This run uses the IHP SG13G2 PDK with a modified .lib file. The gates' delay, capacitance and power values were changed, so the results differ from those of the original IHP SG13G2. The other PDK files (.lef, .gds, wire RC) are unchanged.

==> src/rtl/mips_pkg.sv <==
// Shared definitions for the 8-bit MIPS pipeline: datapath widths, memory-mapped
// I/O addresses, flag bit positions and the memory-operation decode.
package mips_pkg;

    localparam int DATA_W = 8;
    localparam int ADDR_W = 8;
    localparam int REG_W  = 5;
    localparam int FLAG_W = 4;

    // Memory-mapped board I/O
    localparam logic [7:0] OUT_ADDR = 8'hFF;
    localparam logic [7:0] IN_ADDR  = 8'hFE;

    // Bit positions inside the 4-bit flag vector
    localparam int FLAG_Z = 0;
    localparam int FLAG_C = 1;
    localparam int FLAG_N = 2;
    localparam int FLAG_V = 3;

    typedef enum logic [1:0] {
        MEM_NONE  = 2'b00,
        MEM_LOAD  = 2'b01,
        MEM_STORE = 2'b10
    } mem_op_e;

    // en=0 means no access whatever rw says, so (en=0, rw=1) also decodes to MEM_NONE.
    function automatic mem_op_e decode_mem_op(input logic en, input logic rw);
        mem_op_e op;
        case ({en, rw})
            2'b11:   op = MEM_STORE;
            2'b10:   op = MEM_LOAD;
            default: op = MEM_NONE;
        endcase
        return op;
    endfunction

endpackage

==> src/rtl/data_ram.sv <==
// Single-port synchronous data memory with a registered read port.
// Contents are not reset; the read register always reflects the addressed word.
module data_ram #(
    parameter int ADDR_W = 8,
    parameter int DATA_W = 8
) (
    input  logic              Clk,
    input  logic              we,
    input  logic [ADDR_W-1:0] addr,
    input  logic [DATA_W-1:0] wdata,
    output logic [DATA_W-1:0] rdata
);

    logic [DATA_W-1:0] mem_r [0:(2**ADDR_W)-1];

    // Write the addressed word on we, and register the addressed word every cycle.
    always_ff @(posedge Clk) begin
        if (we) begin
            mem_r[addr] <= wdata;
        end
        rdata <= mem_r[addr];
    end

endmodule

==> src/rtl/memory_stage.sv <==
// MEM stage of the 8-bit MIPS pipeline: data-memory access, memory-mapped I/O
// decode, input-port synchroniser, writeback select and MEM/WB pipeline registers.
module memory_stage #(
    parameter int          DATA_W   = mips_pkg::DATA_W,
    parameter int          ADDR_W   = mips_pkg::ADDR_W,
    parameter int          REG_W    = mips_pkg::REG_W,
    parameter logic [7:0]  OUT_ADDR = mips_pkg::OUT_ADDR,
    parameter logic [7:0]  IN_ADDR  = mips_pkg::IN_ADDR
) (
    input  logic              Clk,
    input  logic              Rst,
    input  logic [DATA_W-1:0] ans_ex,
    input  logic [DATA_W-1:0] B_bypass,
    input  logic [3:0]        Flag,
    input  logic              Mem_en_ex,
    input  logic              Mem_rw_ex,
    input  logic              Mem_mux_sel_ex,
    input  logic [REG_W-1:0]  Rw_ex,
    input  logic [DATA_W-1:0] Port_in,
    output logic [DATA_W-1:0] Wb_data,
    output logic [REG_W-1:0]  Rw_mem,
    output logic              Wb_en,
    output logic [3:0]        Flag_mem,
    output logic [DATA_W-1:0] Port_out
);

    import mips_pkg::*;

    // Decoded operation and address qualifiers for the current EX->MEM transfer
    mem_op_e             op_s;
    logic                store_s;
    logic                load_s;
    logic [ADDR_W-1:0]   addr_s;
    logic                hit_out_s;
    logic                hit_in_s;

    // MEM/WB pipeline state
    logic [DATA_W-1:0]   ans_r;
    logic                sel_r;
    logic                load_r;
    logic                io_sel_r;
    logic [DATA_W-1:0]   io_data_r;
    logic [REG_W-1:0]    rw_r;
    logic                wb_en_r;
    logic [3:0]          flag_r;
    logic [DATA_W-1:0]   port_out_r;

    // Two-flop synchroniser for the asynchronous board input
    logic [DATA_W-1:0]   sync1_r;
    logic [DATA_W-1:0]   sync2_r;

    logic [DATA_W-1:0]   ram_rdata_s;
    logic [DATA_W-1:0]   rdata_s;
    logic [DATA_W-1:0]   wb_data_s;

    assign op_s      = decode_mem_op(Mem_en_ex, Mem_rw_ex);
    assign addr_s    = ans_ex[ADDR_W-1:0];
    assign hit_out_s = (ans_ex == OUT_ADDR);
    assign hit_in_s  = (ans_ex == IN_ADDR);
    // A store presented while Rst is high must not touch the array.
    assign store_s   = (op_s == MEM_STORE) && !Rst;
    assign load_s    = (op_s == MEM_LOAD);

    data_ram #(
        .ADDR_W (ADDR_W),
        .DATA_W (DATA_W)
    ) u_data_ram (
        .Clk   (Clk),
        .we    (store_s),
        .addr  (addr_s),
        .wdata (B_bypass),
        .rdata (ram_rdata_s)
    );

    // Synchronise Port_in; a load from IN_ADDR sees the value two edges old.
    always_ff @(posedge Clk) begin
        if (Rst) begin
            sync1_r <= {DATA_W{1'b0}};
            sync2_r <= {DATA_W{1'b0}};
        end else begin
            sync1_r <= Port_in;
            sync2_r <= sync1_r;
        end
    end

    // Capture the EX results, control and load-source selection for writeback.
    always_ff @(posedge Clk) begin
        if (Rst) begin
            ans_r     <= {DATA_W{1'b0}};
            sel_r     <= 1'b0;
            load_r    <= 1'b0;
            io_sel_r  <= 1'b0;
            io_data_r <= {DATA_W{1'b0}};
            rw_r      <= {REG_W{1'b0}};
            wb_en_r   <= 1'b0;
            flag_r    <= 4'b0000;
        end else begin
            ans_r     <= ans_ex;
            sel_r     <= Mem_mux_sel_ex;
            load_r    <= load_s;
            io_sel_r  <= load_s && hit_in_s;
            io_data_r <= sync2_r;
            rw_r      <= Rw_ex;
            // Stores never write back and R0 is hard-wired to zero.
            wb_en_r   <= (op_s != MEM_STORE) && (Rw_ex != {REG_W{1'b0}});
            flag_r    <= Flag;
        end
    end

    // Output latch: updated only by a store to OUT_ADDR, cleared by reset.
    always_ff @(posedge Clk) begin
        if (Rst) begin
            port_out_r <= {DATA_W{1'b0}};
        end else if (store_s && hit_out_s) begin
            port_out_r <= B_bypass;
        end else begin
            port_out_r <= port_out_r;
        end
    end

    // Load data source: input port, array, or zero when no load was performed.
    always_comb begin
        rdata_s = {DATA_W{1'b0}};
        case ({load_r, io_sel_r})
            2'b11:   rdata_s = io_data_r;
            2'b10:   rdata_s = ram_rdata_s;
            default: rdata_s = {DATA_W{1'b0}};
        endcase
    end

    // Writeback select between loaded data and the ALU result, both already registered.
    always_comb begin
        wb_data_s = {DATA_W{1'b0}};
        if (sel_r) begin
            wb_data_s = rdata_s;
        end else begin
            wb_data_s = ans_r;
        end
    end

    assign Wb_data  = wb_data_s;
    assign Rw_mem   = rw_r;
    assign Wb_en    = wb_en_r;
    assign Flag_mem = flag_r;
    assign Port_out = port_out_r;

endmodule

==> config.mk <==
export PLATFORM = ihp-sg13g2
export DESIGN_NAME = memory_stage
export DESIGN_NICKNAME = d
export VERILOG_FILES = /design/src/rtl/mips_pkg.sv /design/src/rtl/data_ram.sv /design/src/rtl/memory_stage.sv
export SDC_FILE = /design/constraint.sdc
export NUM_CORES = 2
export LEC_CHECK = 0
export ABC_CLOCK_PERIOD_IN_PS = 2200
export BUFFER_PORTS_ARGS = -buffer_cell sg13g2_buf_4
export CORE_MARGIN = 18
export CORE_UTILIZATION = 60
export CTS_BUF_LIST = sg13g2_buf_8
export DETAILED_ROUTE_END_ITERATION = 8
export HOLD_SLACK_MARGIN = 0.02
export LIB_FILES = /design/modified/sg13g2_stdcell_typ_1p20V_25C.lib
export PLACE_DENSITY = 0.8
export SLEW_MARGIN = 20
export SYNTH_ARGS = -nofsm -noshare
export SYNTH_HDL_FRONTEND = slang
export SYNTH_SLANG_ARGS = --single-unit
==> constraint.sdc <==
create_clock -name Clk -period 2.2 [get_ports Clk]
set_clock_uncertainty 0.15 [all_clocks]
set_input_delay 0.44 -clock Clk [delete_from_list [all_inputs] [get_ports Clk]]
set_output_delay 0.44 -clock Clk [all_outputs]
set_load 0.05 [all_outputs]
==> ihp-sg13g2_excerpts/config.mk <==
# Excerpt of ihp-sg13g2/config.mk
# A value set with ?= is a default, which the design's own settings replace.
export DONT_USE_CELLS += \
sg13g2_lgcp_1 \
sg13g2_sighold \
sg13g2_slgcp_1 \
sg13g2_dfrbp_2
export CORE_MARGIN ?= 17.5
export PLACE_DENSITY ?= 0.65
export MIN_ROUTING_LAYER    ?= Metal2
export MAX_ROUTING_LAYER    ?= Metal5
==> ihp-sg13g2_excerpts/tech.lef <==
# Excerpt of ihp-sg13g2/lef/sg13g2_tech.lef
LAYER Metal1
  TYPE ROUTING ;
  DIRECTION HORIZONTAL ;
  PITCH 0.42 ;
  WIDTH 0.16 ;
END Metal1
LAYER Metal2
  TYPE ROUTING ;
  DIRECTION VERTICAL ;
  PITCH 0.48 ;
  WIDTH 0.20 ;
END Metal2
LAYER Metal3
  TYPE ROUTING ;
  DIRECTION HORIZONTAL ;
  PITCH 0.42 ;
  WIDTH 0.20 ;
END Metal3
LAYER Metal4
  TYPE ROUTING ;
  DIRECTION VERTICAL ;
  PITCH 0.48 ;
  WIDTH 0.20 ;
END Metal4
LAYER Metal5
  TYPE ROUTING ;
  DIRECTION HORIZONTAL ;
  PITCH 0.42 ;
  WIDTH 0.20 ;
END Metal5
# Excerpt of ihp-sg13g2/lef/sg13g2_stdcell.lef
SITE CoreSite
  CLASS CORE ;
  SIZE 0.48 BY 3.78 ;
END CoreSite
==> ihp-sg13g2_excerpts/setRC.tcl <==
# Excerpt of ihp-sg13g2/setRC.tcl
# kohm/um and pF/um, for estimates until the routed wires are extracted.
set_layer_rc -layer Metal2 -resistance 2.53519E-03 -capacitance 1.69121E-04
set_layer_rc -layer Metal3 -resistance 1.54329E-03 -capacitance 1.82832E-04
set_layer_rc -layer Metal4 -resistance 6.31424E-04 -capacitance 1.66454E-04
set_layer_rc -layer Metal5 -resistance 6.84051E-04 -capacitance 8.57431E-05
set_wire_rc -signal -resistance 2.07259E-03 -capacitance 1.73072E-04
set_wire_rc -clock -resistance 2.48603E-03 -capacitance 1.44812E-04
==> ihp-sg13g2_excerpts/modified/cells.lib <==
/* modified .lib (not the original values) */
/* Excerpt of the modified library that the flow read. Cells: for some kinds of gate, the type with
   the most instances after synthesis. Some cells of the worst setup path after layout are included.
   Delay tables are given for some arcs of that path, cut to the rows and columns near its slews and
   loads. Of an arc's conditions, only those that set its delay on the path are kept. The other
   tables are samples, cut to their first index points. Other cells, attributes and tables are
   omitted. */
/* /design/modified/sg13g2_stdcell_typ_1p20V_25C.lib (modified) */
library (sg13g2_stdcell_typ_1p20V_25C) {
  delay_model : table_lookup;
  capacitive_load_unit (1,pf);
  leakage_power_unit : "1pW";
  time_unit : "1ns";
  voltage_unit : "1V";
  nom_voltage : 1.2;
  power_lut_template (POWER_7x7ds1) {
    variable_1 : input_transition_time;
    variable_2 : total_output_net_capacitance;
  }
  lu_table_template (TIMING_DELAY_7x7ds1) {
    variable_1 : input_net_transition;
    variable_2 : total_output_net_capacitance;
  }
  power_lut_template (passive_POWER_7x1ds1) {
    variable_1 : input_transition_time;
  }
  cell (sg13g2_a21oi_1) {
    area : 9.072;
    pin (Y) {
      direction : "output";
      function : "!((A1*A2)+B1)";
      timing () {
        related_pin : "B1";
        timing_sense : negative_unate;
        timing_type : combinational;
        when : "(A1 * !A2)";
        cell_rise (TIMING_DELAY_7x7ds1) {
          index_1 ("0.0186, 0.0966, 0.174");
          index_2 ("0.001, 0.0234");
          values ( \
            "0.0438093, 0.176103", \
            "0.0707595, 0.210988", \
            "0.0871822, 0.244256" \
          );
        }
      }
    }
    pin (A1) {
      direction : "input";
      capacitance : 0.00271253;
      rise_capacitance : 0.00268733;
      fall_capacitance : 0.00273773;
    }
    pin (A2) {
      direction : "input";
      capacitance : 0.00274454;
      rise_capacitance : 0.00278624;
      fall_capacitance : 0.00270284;
    }
    pin (B1) {
      direction : "input";
      capacitance : 0.00259046;
      rise_capacitance : 0.00265392;
      fall_capacitance : 0.00252701;
    }
  }
  cell (sg13g2_a22oi_1) {
    area : 10.8486;
    cell_leakage_power : 88.8736;
    pin (Y) {
      direction : "output";
      function : "!((A1*A2)+(B1*B2))";
    }
    pin (A1) {
      direction : "input";
      capacitance : 0.00279325;
      rise_capacitance : 0.00277251;
      fall_capacitance : 0.00281399;
    }
    pin (A2) {
      direction : "input";
      capacitance : 0.00278612;
      rise_capacitance : 0.00283235;
      fall_capacitance : 0.0027399;
    }
    pin (B1) {
      direction : "input";
      capacitance : 0.00273408;
      rise_capacitance : 0.00285754;
      fall_capacitance : 0.00261063;
    }
    pin (B2) {
      direction : "input";
      capacitance : 0.00271385;
      rise_capacitance : 0.00277091;
      fall_capacitance : 0.0026568;
    }
  }
  cell (sg13g2_and2_1) {
    area : 9.072;
    cell_leakage_power : 83.9421;
    pin (X) {
      direction : "output";
      function : "(A*B)";
      timing () {
        related_pin : "A";
        timing_sense : positive_unate;
        timing_type : combinational;
        cell_rise (TIMING_DELAY_7x7ds1) {
          index_1 ("0.0186, 0.0966, 0.174");
          index_2 ("0.001, 0.0234, 0.039");
          values ( \
            "0.0583418, 0.118872, 0.157331", \
            "0.0866687, 0.148056, 0.186447", \
            "0.105258, 0.167372, 0.205962" \
          );
        }
      }
    }
    pin (A) {
      direction : "input";
      capacitance : 0.00221203;
      rise_capacitance : 0.0022136;
      fall_capacitance : 0.00221044;
    }
    pin (B) {
      direction : "input";
      capacitance : 0.00220642;
      rise_capacitance : 0.00225286;
      fall_capacitance : 0.00215998;
    }
  }
  cell (sg13g2_buf_1) {
    area : 7.2576;
    cell_leakage_power : 71.7061;
    pin (X) {
      direction : "output";
      function : "A";
      timing () {
        related_pin : "A";
        timing_sense : positive_unate;
        timing_type : combinational;
        cell_rise (TIMING_DELAY_7x7ds1) {
          index_1 ("0.0186, 0.0966, 0.174");
          index_2 ("0.001, 0.0234, 0.039, 0.0648");
          values ( \
            "0.0516889, 0.119928, 0.165247, 0.240052", \
            "0.0862933, 0.155197, 0.20059, 0.275278", \
            "0.10794, 0.17761, 0.222917, 0.29773" \
          );
        }
      }
      internal_power () {
        related_pin : "A";
        rise_power (POWER_7x7ds1) {
          index_1 ("0.0186, 0.0966, 0.174");
          index_2 ("0.001, 0.0234");
          values ( \
            "0.00725731, 0.00777801", \
            "0.00691267, 0.00733947", \
            "0.00696092, 0.00727401" \
          );
        }
      }
    }
    pin (A) {
      direction : "input";
      capacitance : 0.00169754;
      rise_capacitance : 0.00171955;
      fall_capacitance : 0.00167554;
    }
  }
  cell (sg13g2_dfrbpq_1) {
    area : 48.9888;
    cell_leakage_power : 357.361;
    pin (Q) {
      direction : "output";
      function : "IQ";
      timing () {
        related_pin : "CLK";
        timing_sense : non_unate;
        timing_type : rising_edge;
        cell_rise (TIMING_DELAY_7x7ds1) {
          index_1 ("0.0186, 0.0966, 0.174");
          index_2 ("0.001, 0.0234, 0.039");
          values ( \
            "0.168817, 0.23928, 0.286062", \
            "0.209394, 0.280478, 0.327385", \
            "0.237116, 0.30807, 0.354965" \
          );
        }
      }
    }
    pin (CLK) {
      direction : "input";
      capacitance : 0.00240962;
      rise_capacitance : 0.00258333;
      fall_capacitance : 0.00220696;
      internal_power () {
        rise_power (passive_POWER_7x1ds1) {
          index_1 ("0.0186, 0.0966");
          values ( \
            "0.0115991, 0.0111935" \
          );
        }
      }
    }
    pin (D) {
      direction : "input";
      capacitance : 0.00123507;
      rise_capacitance : 0.00122629;
      fall_capacitance : 0.00124386;
    }
    pin (RESET_B) {
      direction : "input";
      capacitance : 0.00442539;
      rise_capacitance : 0.00443403;
      fall_capacitance : 0.00441819;
    }
    ff (IQ,IQN) {
      clear : "RESET_B'";
      clocked_on : "CLK";
      next_state : "D";
    }
  }
  cell (sg13g2_inv_1) {
    area : 5.4432;
    cell_leakage_power : 47.8824;
    pin (Y) {
      direction : "output";
      function : "!(A)";
      timing () {
        related_pin : "A";
        timing_sense : negative_unate;
        timing_type : combinational;
        cell_rise (TIMING_DELAY_7x7ds1) {
          index_1 ("0.0186, 0.0966, 0.174");
          index_2 ("0.001, 0.0234, 0.039");
          values ( \
            "0.0193308, 0.0798031, 0.120449", \
            "0.0374434, 0.119736, 0.162001", \
            "0.0464917, 0.151368, 0.198563" \
          );
        }
      }
    }
    pin (A) {
      direction : "input";
      capacitance : 0.00200722;
      rise_capacitance : 0.00204344;
      fall_capacitance : 0.001971;
    }
  }
  cell (sg13g2_mux2_1) {
    area : 18.144;
    cell_leakage_power : 219.242;
    pin (X) {
      direction : "output";
      function : "(!S*A0)+(S*A1)";
      internal_power () {
        related_pin : "S";
        rise_power (POWER_7x7ds1) {
          index_1 ("0.0186, 0.0966");
          index_2 ("0.001, 0.0234");
          values ( \
            "0.0139782, 0.0145643", \
            "0.0138376, 0.014394" \
          );
        }
      }
    }
    pin (A0) {
      direction : "input";
      capacitance : 0.00244688;
      rise_capacitance : 0.00248425;
      fall_capacitance : 0.00240951;
    }
    pin (A1) {
      direction : "input";
      capacitance : 0.00253846;
      rise_capacitance : 0.00257567;
      fall_capacitance : 0.00250124;
    }
    pin (S) {
      direction : "input";
      capacitance : 0.00444427;
      rise_capacitance : 0.004485;
      fall_capacitance : 0.00440355;
    }
  }
  cell (sg13g2_mux4_1) {
    area : 38.1024;
    pin (X) {
      direction : "output";
      function : "(A0*(!S0*!S1))+(A1*(S0*!S1))+(A2*(!S0*S1))+(A3*(S0*S1))";
      timing () {
        related_pin : "S0";
        timing_sense : negative_unate;
        timing_type : combinational;
        when : "(A2 * !A3 * S1)";
        cell_fall (TIMING_DELAY_7x7ds1) {
          index_1 ("0.0966, 0.174");
          index_2 ("0.001, 0.0234, 0.039");
          values ( \
            "0.185198, 0.249032, 0.280896", \
            "0.205151, 0.268916, 0.300434" \
          );
        }
      }
    }
    pin (A0) {
      direction : "input";
      capacitance : 0.00244851;
      rise_capacitance : 0.00248677;
      fall_capacitance : 0.00241025;
    }
    pin (A1) {
      direction : "input";
      capacitance : 0.00242857;
      rise_capacitance : 0.00246448;
      fall_capacitance : 0.00239267;
    }
    pin (A2) {
      direction : "input";
      capacitance : 0.00244732;
      rise_capacitance : 0.00248406;
      fall_capacitance : 0.00241058;
    }
    pin (A3) {
      direction : "input";
      capacitance : 0.00250167;
      rise_capacitance : 0.00253738;
      fall_capacitance : 0.00246595;
    }
    pin (S0) {
      direction : "input";
      capacitance : 0.00725893;
      rise_capacitance : 0.00865098;
      fall_capacitance : 0.00586687;
    }
    pin (S1) {
      direction : "input";
      capacitance : 0.00441588;
      rise_capacitance : 0.0044645;
      fall_capacitance : 0.00436726;
    }
  }
  cell (sg13g2_nand2_1) {
    area : 7.2576;
    cell_leakage_power : 83.683;
    pin (Y) {
      direction : "output";
      function : "!(A*B)";
      timing () {
        related_pin : "A";
        timing_sense : negative_unate;
        timing_type : combinational;
        cell_rise (TIMING_DELAY_7x7ds1) {
          index_1 ("0.0186, 0.0966, 0.174");
          index_2 ("0.001, 0.0234");
          values ( \
            "0.0165841, 0.063408", \
            "0.0319051, 0.0945445", \
            "0.0395509, 0.119215" \
          );
        }
      }
    }
    pin (A) {
      direction : "input";
      capacitance : 0.00300137;
      rise_capacitance : 0.00304475;
      fall_capacitance : 0.00295799;
    }
    pin (B) {
      direction : "input";
      capacitance : 0.00309724;
      rise_capacitance : 0.00321987;
      fall_capacitance : 0.00297461;
    }
  }
  cell (sg13g2_nor2b_1) {
    area : 9.072;
    cell_leakage_power : 161.52;
    pin (Y) {
      direction : "output";
      function : "!(A+!B_N)";
      timing () {
        related_pin : "B_N";
        timing_sense : positive_unate;
        timing_type : combinational;
        cell_fall (TIMING_DELAY_7x7ds1) {
          index_1 ("0.0186, 0.0966");
          index_2 ("0.001, 0.0234");
          values ( \
            "0.0789645, 0.151311", \
            "0.123714, 0.197643" \
          );
        }
      }
    }
    pin (A) {
      direction : "input";
      capacitance : 0.00271884;
      rise_capacitance : 0.00278756;
      fall_capacitance : 0.00265011;
    }
    pin (B_N) {
      direction : "input";
      capacitance : 0.00210731;
      rise_capacitance : 0.0021354;
      fall_capacitance : 0.00207924;
    }
  }
  cell (sg13g2_o21ai_1) {
    area : 9.072;
    cell_leakage_power : 135.505;
    pin (Y) {
      direction : "output";
      function : "!((A1+A2)*B1)";
      timing () {
        related_pin : "A1";
        timing_sense : negative_unate;
        timing_type : combinational;
        cell_fall (TIMING_DELAY_7x7ds1) {
          index_1 ("0.0186, 0.0966");
          index_2 ("0.001, 0.0234, 0.039");
          values ( \
            "0.038001, 0.115935, 0.168999", \
            "0.060034, 0.144775, 0.198223" \
          );
        }
      }
    }
    pin (A1) {
      direction : "input";
      capacitance : 0.00323669;
      rise_capacitance : 0.00332561;
      fall_capacitance : 0.00314776;
    }
    pin (A2) {
      direction : "input";
      capacitance : 0.00320698;
      rise_capacitance : 0.00338644;
      fall_capacitance : 0.00302751;
    }
    pin (B1) {
      direction : "input";
      capacitance : 0.00308124;
      rise_capacitance : 0.00316764;
      fall_capacitance : 0.00299485;
    }
  }
  cell (sg13g2_or2_1) {
    area : 9.072;
    cell_leakage_power : 99.9586;
    pin (X) {
      direction : "output";
      function : "(A+B)";
      timing () {
        related_pin : "A";
        timing_sense : positive_unate;
        timing_type : combinational;
        cell_rise (TIMING_DELAY_7x7ds1) {
          index_1 ("0.0186, 0.0966");
          index_2 ("0.001, 0.0234");
          values ( \
            "0.0620034, 0.134575", \
            "0.102883, 0.176031" \
          );
        }
      }
    }
    pin (A) {
      direction : "input";
      capacitance : 0.00227125;
      rise_capacitance : 0.00226256;
      fall_capacitance : 0.00227993;
    }
    pin (B) {
      direction : "input";
      capacitance : 0.00211335;
      rise_capacitance : 0.00216104;
      fall_capacitance : 0.00206565;
    }
  }
  cell (sg13g2_tiehi) {
    area : 7.2576;
    cell_leakage_power : 48.1949;
    pin (L_HI) {
      direction : "output";
      function : "1";
    }
  }
}
The following results are with the modified .lib, not the original.
* Word-level counts from Yosys, hierarchy flattened
Memories as Yosys holds them, arrays and structs flattened. A register that Yosys moved wholly into a read port is not among the register bits. Index checks and enable logic that the tools add are counted.
Cells by class: $add $sub $neg 0, $mul 0, divide/modulo/power cells 0, $lt $le $gt $ge 0, equal/unequal tests 9, shift-type cells 0, multiplexer cells 5, bitwise gates (word level) 0, reductions and logical operators 6
Operators by type and width (number):
- $eq 8x8->1 const B | 2
- $pmux 8 s2 | 1
- $eq 2x2->1 const B | 5
- $mux 8 | 1
- $reduce_bool 5->1 | 1
- $logic_and 1x1->1 | 4
- $pmux 2 s2 | 1
- $eq 2x1->1 const B | 1
- $mux 1 | 2
- $ne 2x2->1 const B | 1
- $logic_not 1->1 | 1
Word-level totals: register bits after elaboration 53, bits in latches 0, RAM bits 2048, memory bits (read-only) 0, input bits 38, memories kept 1
Memory list:
- u_data_ram.mem_r | words 256, width 8, read ports 1, clocked after Yosys merged registers in 1, wr ports 1, line data_ram.sv:14 | logic [DATA_W-1:0] mem_r [0:(2**ADDR_W)-1];

* Depth between registers and ports, before layout
word-level depth 6, mapped depth 11, gate-level depth less buffers 6

* Modules after synthesis
From an unflattened synthesis, not the netlist that was laid out.
Unflattened totals: cells, all modules 6173, area, all modules 180909.7 sq um
Modules (own cells, without submodules):
- data_ram | instances 1, cells an instance 5997, area each 177121.2 sq um, seq. area each 100721.0 sq um
- memory_stage | instances 1, cells an instance 176, area each 3788.5 sq um, seq. area each 2596.4 sq um

* Worst setup path after synthesis
Ideal clock, no wire load.
path type input to register, from input port ans_ex[1], to register u_data_ram.rdata[2], read port of u_data_ram.mem_r, setup time 135 ps, arrival 1455 ps, data required time 1915 ps, slack 460 ps, stages on the path 10, path buffers 5, cells stage by stage buf_8 > buf_16 > buf_16 > buf_16 > buf_4 > mux4_1 > mux2_1 > nand3_1 > nand4_1 > or4_1
RTL lines:
- start, declared | line memory_stage.sv:12 | input logic [DATA_W-1:0] ans_ex,
- end, declared | line data_ram.sv:11 | output logic [DATA_W-1:0] rdata

* The excerpt's cells in the synthesized netlist
Cells by type:
- dfrbpq_1 | number 2109, area 103317.4 sq um
- mux2_1 | number 2086, area 37848.4 sq um
- mux4_1 | number 596, area 22709.0 sq um
- buf_1 | number 258, area 1872.5 sq um
- nand2_1 | number 231, area 1676.5 sq um
- a22oi_1 | number 74, area 802.8 sq um
- nor2b_1 | number 49, area 444.5 sq um
- a21oi_1 | number 35, area 317.5 sq um
- o21ai_1 | number 25, area 226.8 sq um
- inv_1 | number 16, area 87.1 sq um
- and2_1 | number 14, area 127.0 sq um
- or2_1 | number 13, area 117.9 sq um
- tiehi | number 1, area 7.3 sq um
- other types (24) | number 750, area 12472.2 sq um
- total | number 6257, area 182026.9 sq um

* Worst setup path after layout, arc by arc
With extracted wires. A load is pins plus wire; the timer also models wire resistance, so a delay can differ from the table's value at that load.
Launch: path type input to register, arrival at the input port 0.4400 ns
Arcs:
- buf_4 | pins A -> X, edges rise -> rise, input wire delay 0.0001 ns, slew at the input 0.0001 ns, load capacitance 0.1420 pF, arc delay 0.1732 ns
- buf_4 | pins A -> X, edges rise -> rise, input wire delay 0.0090 ns, slew at the input 0.1600 ns, load capacitance 0.0513 pF, arc delay 0.1859 ns
- buf_2 | pins A -> X, edges rise -> rise, input wire delay 0.0019 ns, slew at the input 0.0724 ns, load capacitance 0.0256 pF, arc delay 0.1244 ns
- buf_1 | pins A -> X, edges rise -> rise, input wire delay 0.0006 ns, slew at the input 0.0652 ns, load capacitance 0.0260 pF, arc delay 0.1484 ns
- buf_1 | pins A -> X, edges rise -> rise, input wire delay 0.0002 ns, slew at the input 0.1165 ns, load capacitance 0.0312 pF, arc delay 0.1831 ns
- mux4_1 | pins S0 -> X, edges rise -> fall, input wire delay 0.0007 ns, slew at the input 0.1383 ns, load capacitance 0.0034 pF, arc delay 0.2028 ns
- nor2b_1 | pins B_N -> Y, edges fall -> fall, input wire delay 0.0000 ns, slew at the input 0.0317 ns, load capacitance 0.0028 pF, arc delay 0.0923 ns
- a21oi_1 | pins B1 -> Y, edges fall -> rise, input wire delay 0.0000 ns, slew at the input 0.0676 ns, load capacitance 0.0044 pF, arc delay 0.0814 ns
- o21ai_1 | pins A2 -> Y, edges rise -> fall, input wire delay 0.0000 ns, slew at the input 0.0688 ns, load capacitance 0.0257 pF, arc delay 0.1356 ns
- a221oi_1 | pins B2 -> Y, edges fall -> rise, input wire delay 0.0009 ns, slew at the input 0.1391 ns, load capacitance 0.0341 pF, arc delay 0.4417 ns
- buf_2 | pins A -> X, edges rise -> rise, input wire delay 0.0013 ns, slew at the input 0.4706 ns, load capacitance 0.0061 pF, arc delay 0.1910 ns
- o21ai_1 | pins A1 -> Y, edges rise -> fall, input wire delay 0.0001 ns, slew at the input 0.0449 ns, load capacitance 0.0033 pF, arc delay 0.0535 ns
At the end point: arrival 2.4681 ns, data required time 2.4360 ns, slack -0.0321 ns

The following results are with the modified .lib, not the original.
==> flow_metrics.tcl <==
set metrics [dict create \
    outcome "finished, violations left" \
    violations "max-fanout violations, negative setup slack" \
    path_max_fanout 8 \
    dr_total_vias 59131 \
    design.die.area_mm2 0.344 \
    hold_depth 3 \
    dp_hpwl_mm 282 \
    synth_top_area_share_pct 56.8 \
    ys_seq_elements 2109 \
    min-delay-start "Rst" \
    setup_violations 1 \
    synthTopCellsByArea "dfrbpq_1, mux2_1, mux4_1" \
    grt_pass1_vias 63912 \
    grt_max_degree 17 \
    insertion_delay_ps 530 \
    slew_headroom_pct 74.5 \
    fin_area_mm2 0.207 \
    fmax_mhz 448 \
    dpl_worst_slack_ps -630 \
    vias_per_cell 6.22 \
    worst_pin_slew_ps 641 \
    crit_chain "buf_4 -> buf_4 -> buf_2 -> buf_1 -> buf_1 -> mux4_1 -> nor2b_1 -> a21oi_1 -> o21ai_1 -> a221oi_1 -> buf_2 -> o21ai_1" \
    wl_mm 365 \
    p_leak_nw 5920 \
    hold_violations 0 \
    core-area_mm2 0.302 \
    gr-total-overflow 0 \
    drtAntennaViolNets 0 \
    synthCells 6257 \
    min_period_ps 2230 \
    antenna_found_initial 1 \
    synth_cell_types 37 \
    synth_ff_type "dfrbpq_1" \
    clockRootBuffer "buf_8" \
    rsz0062_at_grt "no" \
    synth_area_mm2 0.182 \
    wire_per_inst_um 38.4 \
    critical-path-top-delay-family "buffers and inverters" \
    first_iter_violations 2982 \
    clock_path_buffers 4 \
    numCtsBuffers 346 \
    utilization_pct 68.6 \
    initial_core_util_pct 60.3 \
    num-nets-final 9511 \
    die_x_um 587 \
    clk_transition_reported_paths_ps 30 \
    r2r-end "u_data_ram.rdata[5]" \
    r2r-start "u_data_ram.mem_r[159][5]" \
    crit_start "ans_ex[1]" \
    drv_cap 0 \
    io_buffer_count 63 \
    power_mw 84.7 \
    well_tap_count 0 \
    min_to "sync2_r[5]" \
    fillers 12356 \
    fin_ws_ps -32.1 \
    grt_pass1_wl_mm 529 \
    drc_errors 0 \
    power_density_mw_per_mm2 409 \
    dpl_cell_area_mm2 0.198 \
    yosys.area.top_type "dfrbpq_1" \
    grt_usage_pct 13.3 \
    hold_class "in -> reg" \
    reg2reg_depth 7 \
    avgSynthCellArea_um2 29.1 \
    drv_slew 0 \
    die_y_um 587 \
    drive_gt1_share_pct 12.1 \
    area_delta_synth_final_pct 13.8 \
    end_kind "flip-flop" \
    h-tree-depth 6 \
    cp_num_buf_inv 6 \
    drv_fanout 2 \
    rrSetupSlack_ps 500 \
    place_congestion 0.488 \
    ys_warn_count 1 \
    peakVddDrop_mv 17.7 \
    io_pins 64 \
    firstDrtPassIters 5 \
    cp-start-kind "primary input" \
    cts_sinks 2109 \
    worst_path_max_delay_cell "a221oi_1" \
    crit_type "in -> reg" \
    rows 145 \
    ys_seq_area_share_pct 56.8 \
    period_share_pct 101 \
    cp_data_arrival_time_ps 2470 \
    crit_required_ps 2440 \
    slowest_delay_ps 440 \
    cts_tree "built" \
]
worst reg2reg max path, delay by kind of cell, from the launching register on:
family	cells	stage delay (ps)
buffers and inverters	2	310
flip-flops	1	200
multiplexers	1	170
AO/OA/AOI/OAI	4	750
flip-flops by register name, summed over array words and instances (netlist names):
register / count
sync2_r: 8
sync1_r: 8
Wb_en: 1
u_data_ram.mem_r: 2048
load_r: 1
io_sel_r: 1
Port_out: 8
sel_r: 1
Flag_mem: 4
io_data_r: 8
Rw_mem: 5
ans_r: 8
u_data_ram.rdata: 8
layout by cell type, fill, tap and decap left out, types with 4 or more instances in the layout:
master and n:
dfrbpq_1 2109, tiehi 2109, mux2_1 2086, buf_1 823, buf_2 641, mux4_1 596
buf_8 373, nand2_1 231, a22oi_1 74, buf_4 64, nand2_2 50, nor2b_1 49
nor2_1 45, a21oi_1 33, nor3_1 27, o21ai_1 25, dlygate4sd3_1 22, inv_1 21
nand2b_1 18, nand3_1 17, and2_1 14, or2_1 13, nand4_1 12, a221oi_1 9
nor2_2 9, nor4_1 8, nor3_2 5, a21oi_2 4
kinds of logic (layout without fill, tap and decap cells):
family / Yosys count / after routing / synth area share (%)
muxes: 2682 / 2682 / 33.3
AOI/OAI and AO/OA: 147 / 147 / 0.842
buffers and inverters: 807 / 1947 / 6.73
other: 1 / 2112 / 0.00399
and+or+nand+nor: 511 / 511 / 2.40
DFF: 2109 / 2109 / 56.8
routing by layer:
metal / up-vias / routed length (um) / GRT usage (%)
Metal2: 28345 / 187000 / 31.4
Metal3: 1211 / 167000 / 22.3
Metal5: - / 719 / 0.0878
Metal1: 29555 / - / -
Metal4: 20 / 10600 / 0.359
what timing repair did:
item / CTS / global route
resized for setup: 1 / 4
setup endpoints to repair: 1 / 5
setup buffers: 0 / 0
pin swaps: 0 / 1
hold buffers: 22 / 0
endpoints found under the hold margin: 22 / 0
area by class of cell:
class	count	area, um2	share of cell area (%)
sequential	2109	103000	49.9
multi-input combinational	3340	66500	32.1
tie	2109	15300	7.39
timing repair buffer	1550	13100	6.31
clock buffer	373	8800	4.25
inverter	17	94.3	0.0456
clock inverter	7	45.4	0.0219
antenna	3	16.3	0.00788
where the power goes:
| part | internal (mW) | total [mW] | switching (mW) |
|---|---|---|---|
| clock | 15.9 | 24.7 | 8.87 |
| combinational | 2.74 | 4.52 | 1.79 |
| sequential | 55.3 | 55.5 | 0.200 |
stage by stage:
stage,hold WS [ps],instances,setup TNS (ps)
2_1_floorplan,124,8365,0
3_3_place_gp,138,9103,-300450
3_5_place_dp,141,9103,-338160
4_1_cts,35.9,9505,0
5_1_grt,29.2,9505,0
6_report,130,9508,-32.1
cell usage after synthesis (all sizes together), types with 3 or more instances:
library cell  count
or2              13
nor2b            49
mux2           2086
inv              17
o21ai            25
nand3            17
nor2             54
a22oi            74
nand4            12
nor3             32
and2             17
dfrbpq         2109
a221oi            9
mux4            596
buf             790
nor4              9
nand2           281
a21oi            37
or4               3
nand2b           18
worst max-delay path by stage:
stage	slack, ps	endpoint	cells after the start
final	-30	u_data_ram.rdata[5]	12
after global placement	-630	u_data_ram.rdata[7]	11
after CTS	40	u_data_ram.rdata[7]	11
after detailed placement	-630	u_data_ram.rdata[7]	11
after global routing	20	u_data_ram.rdata[5]	12
after floorplan	460	u_data_ram.rdata[2]	10
No activity file was read; power rests on OpenSTA's default activity.
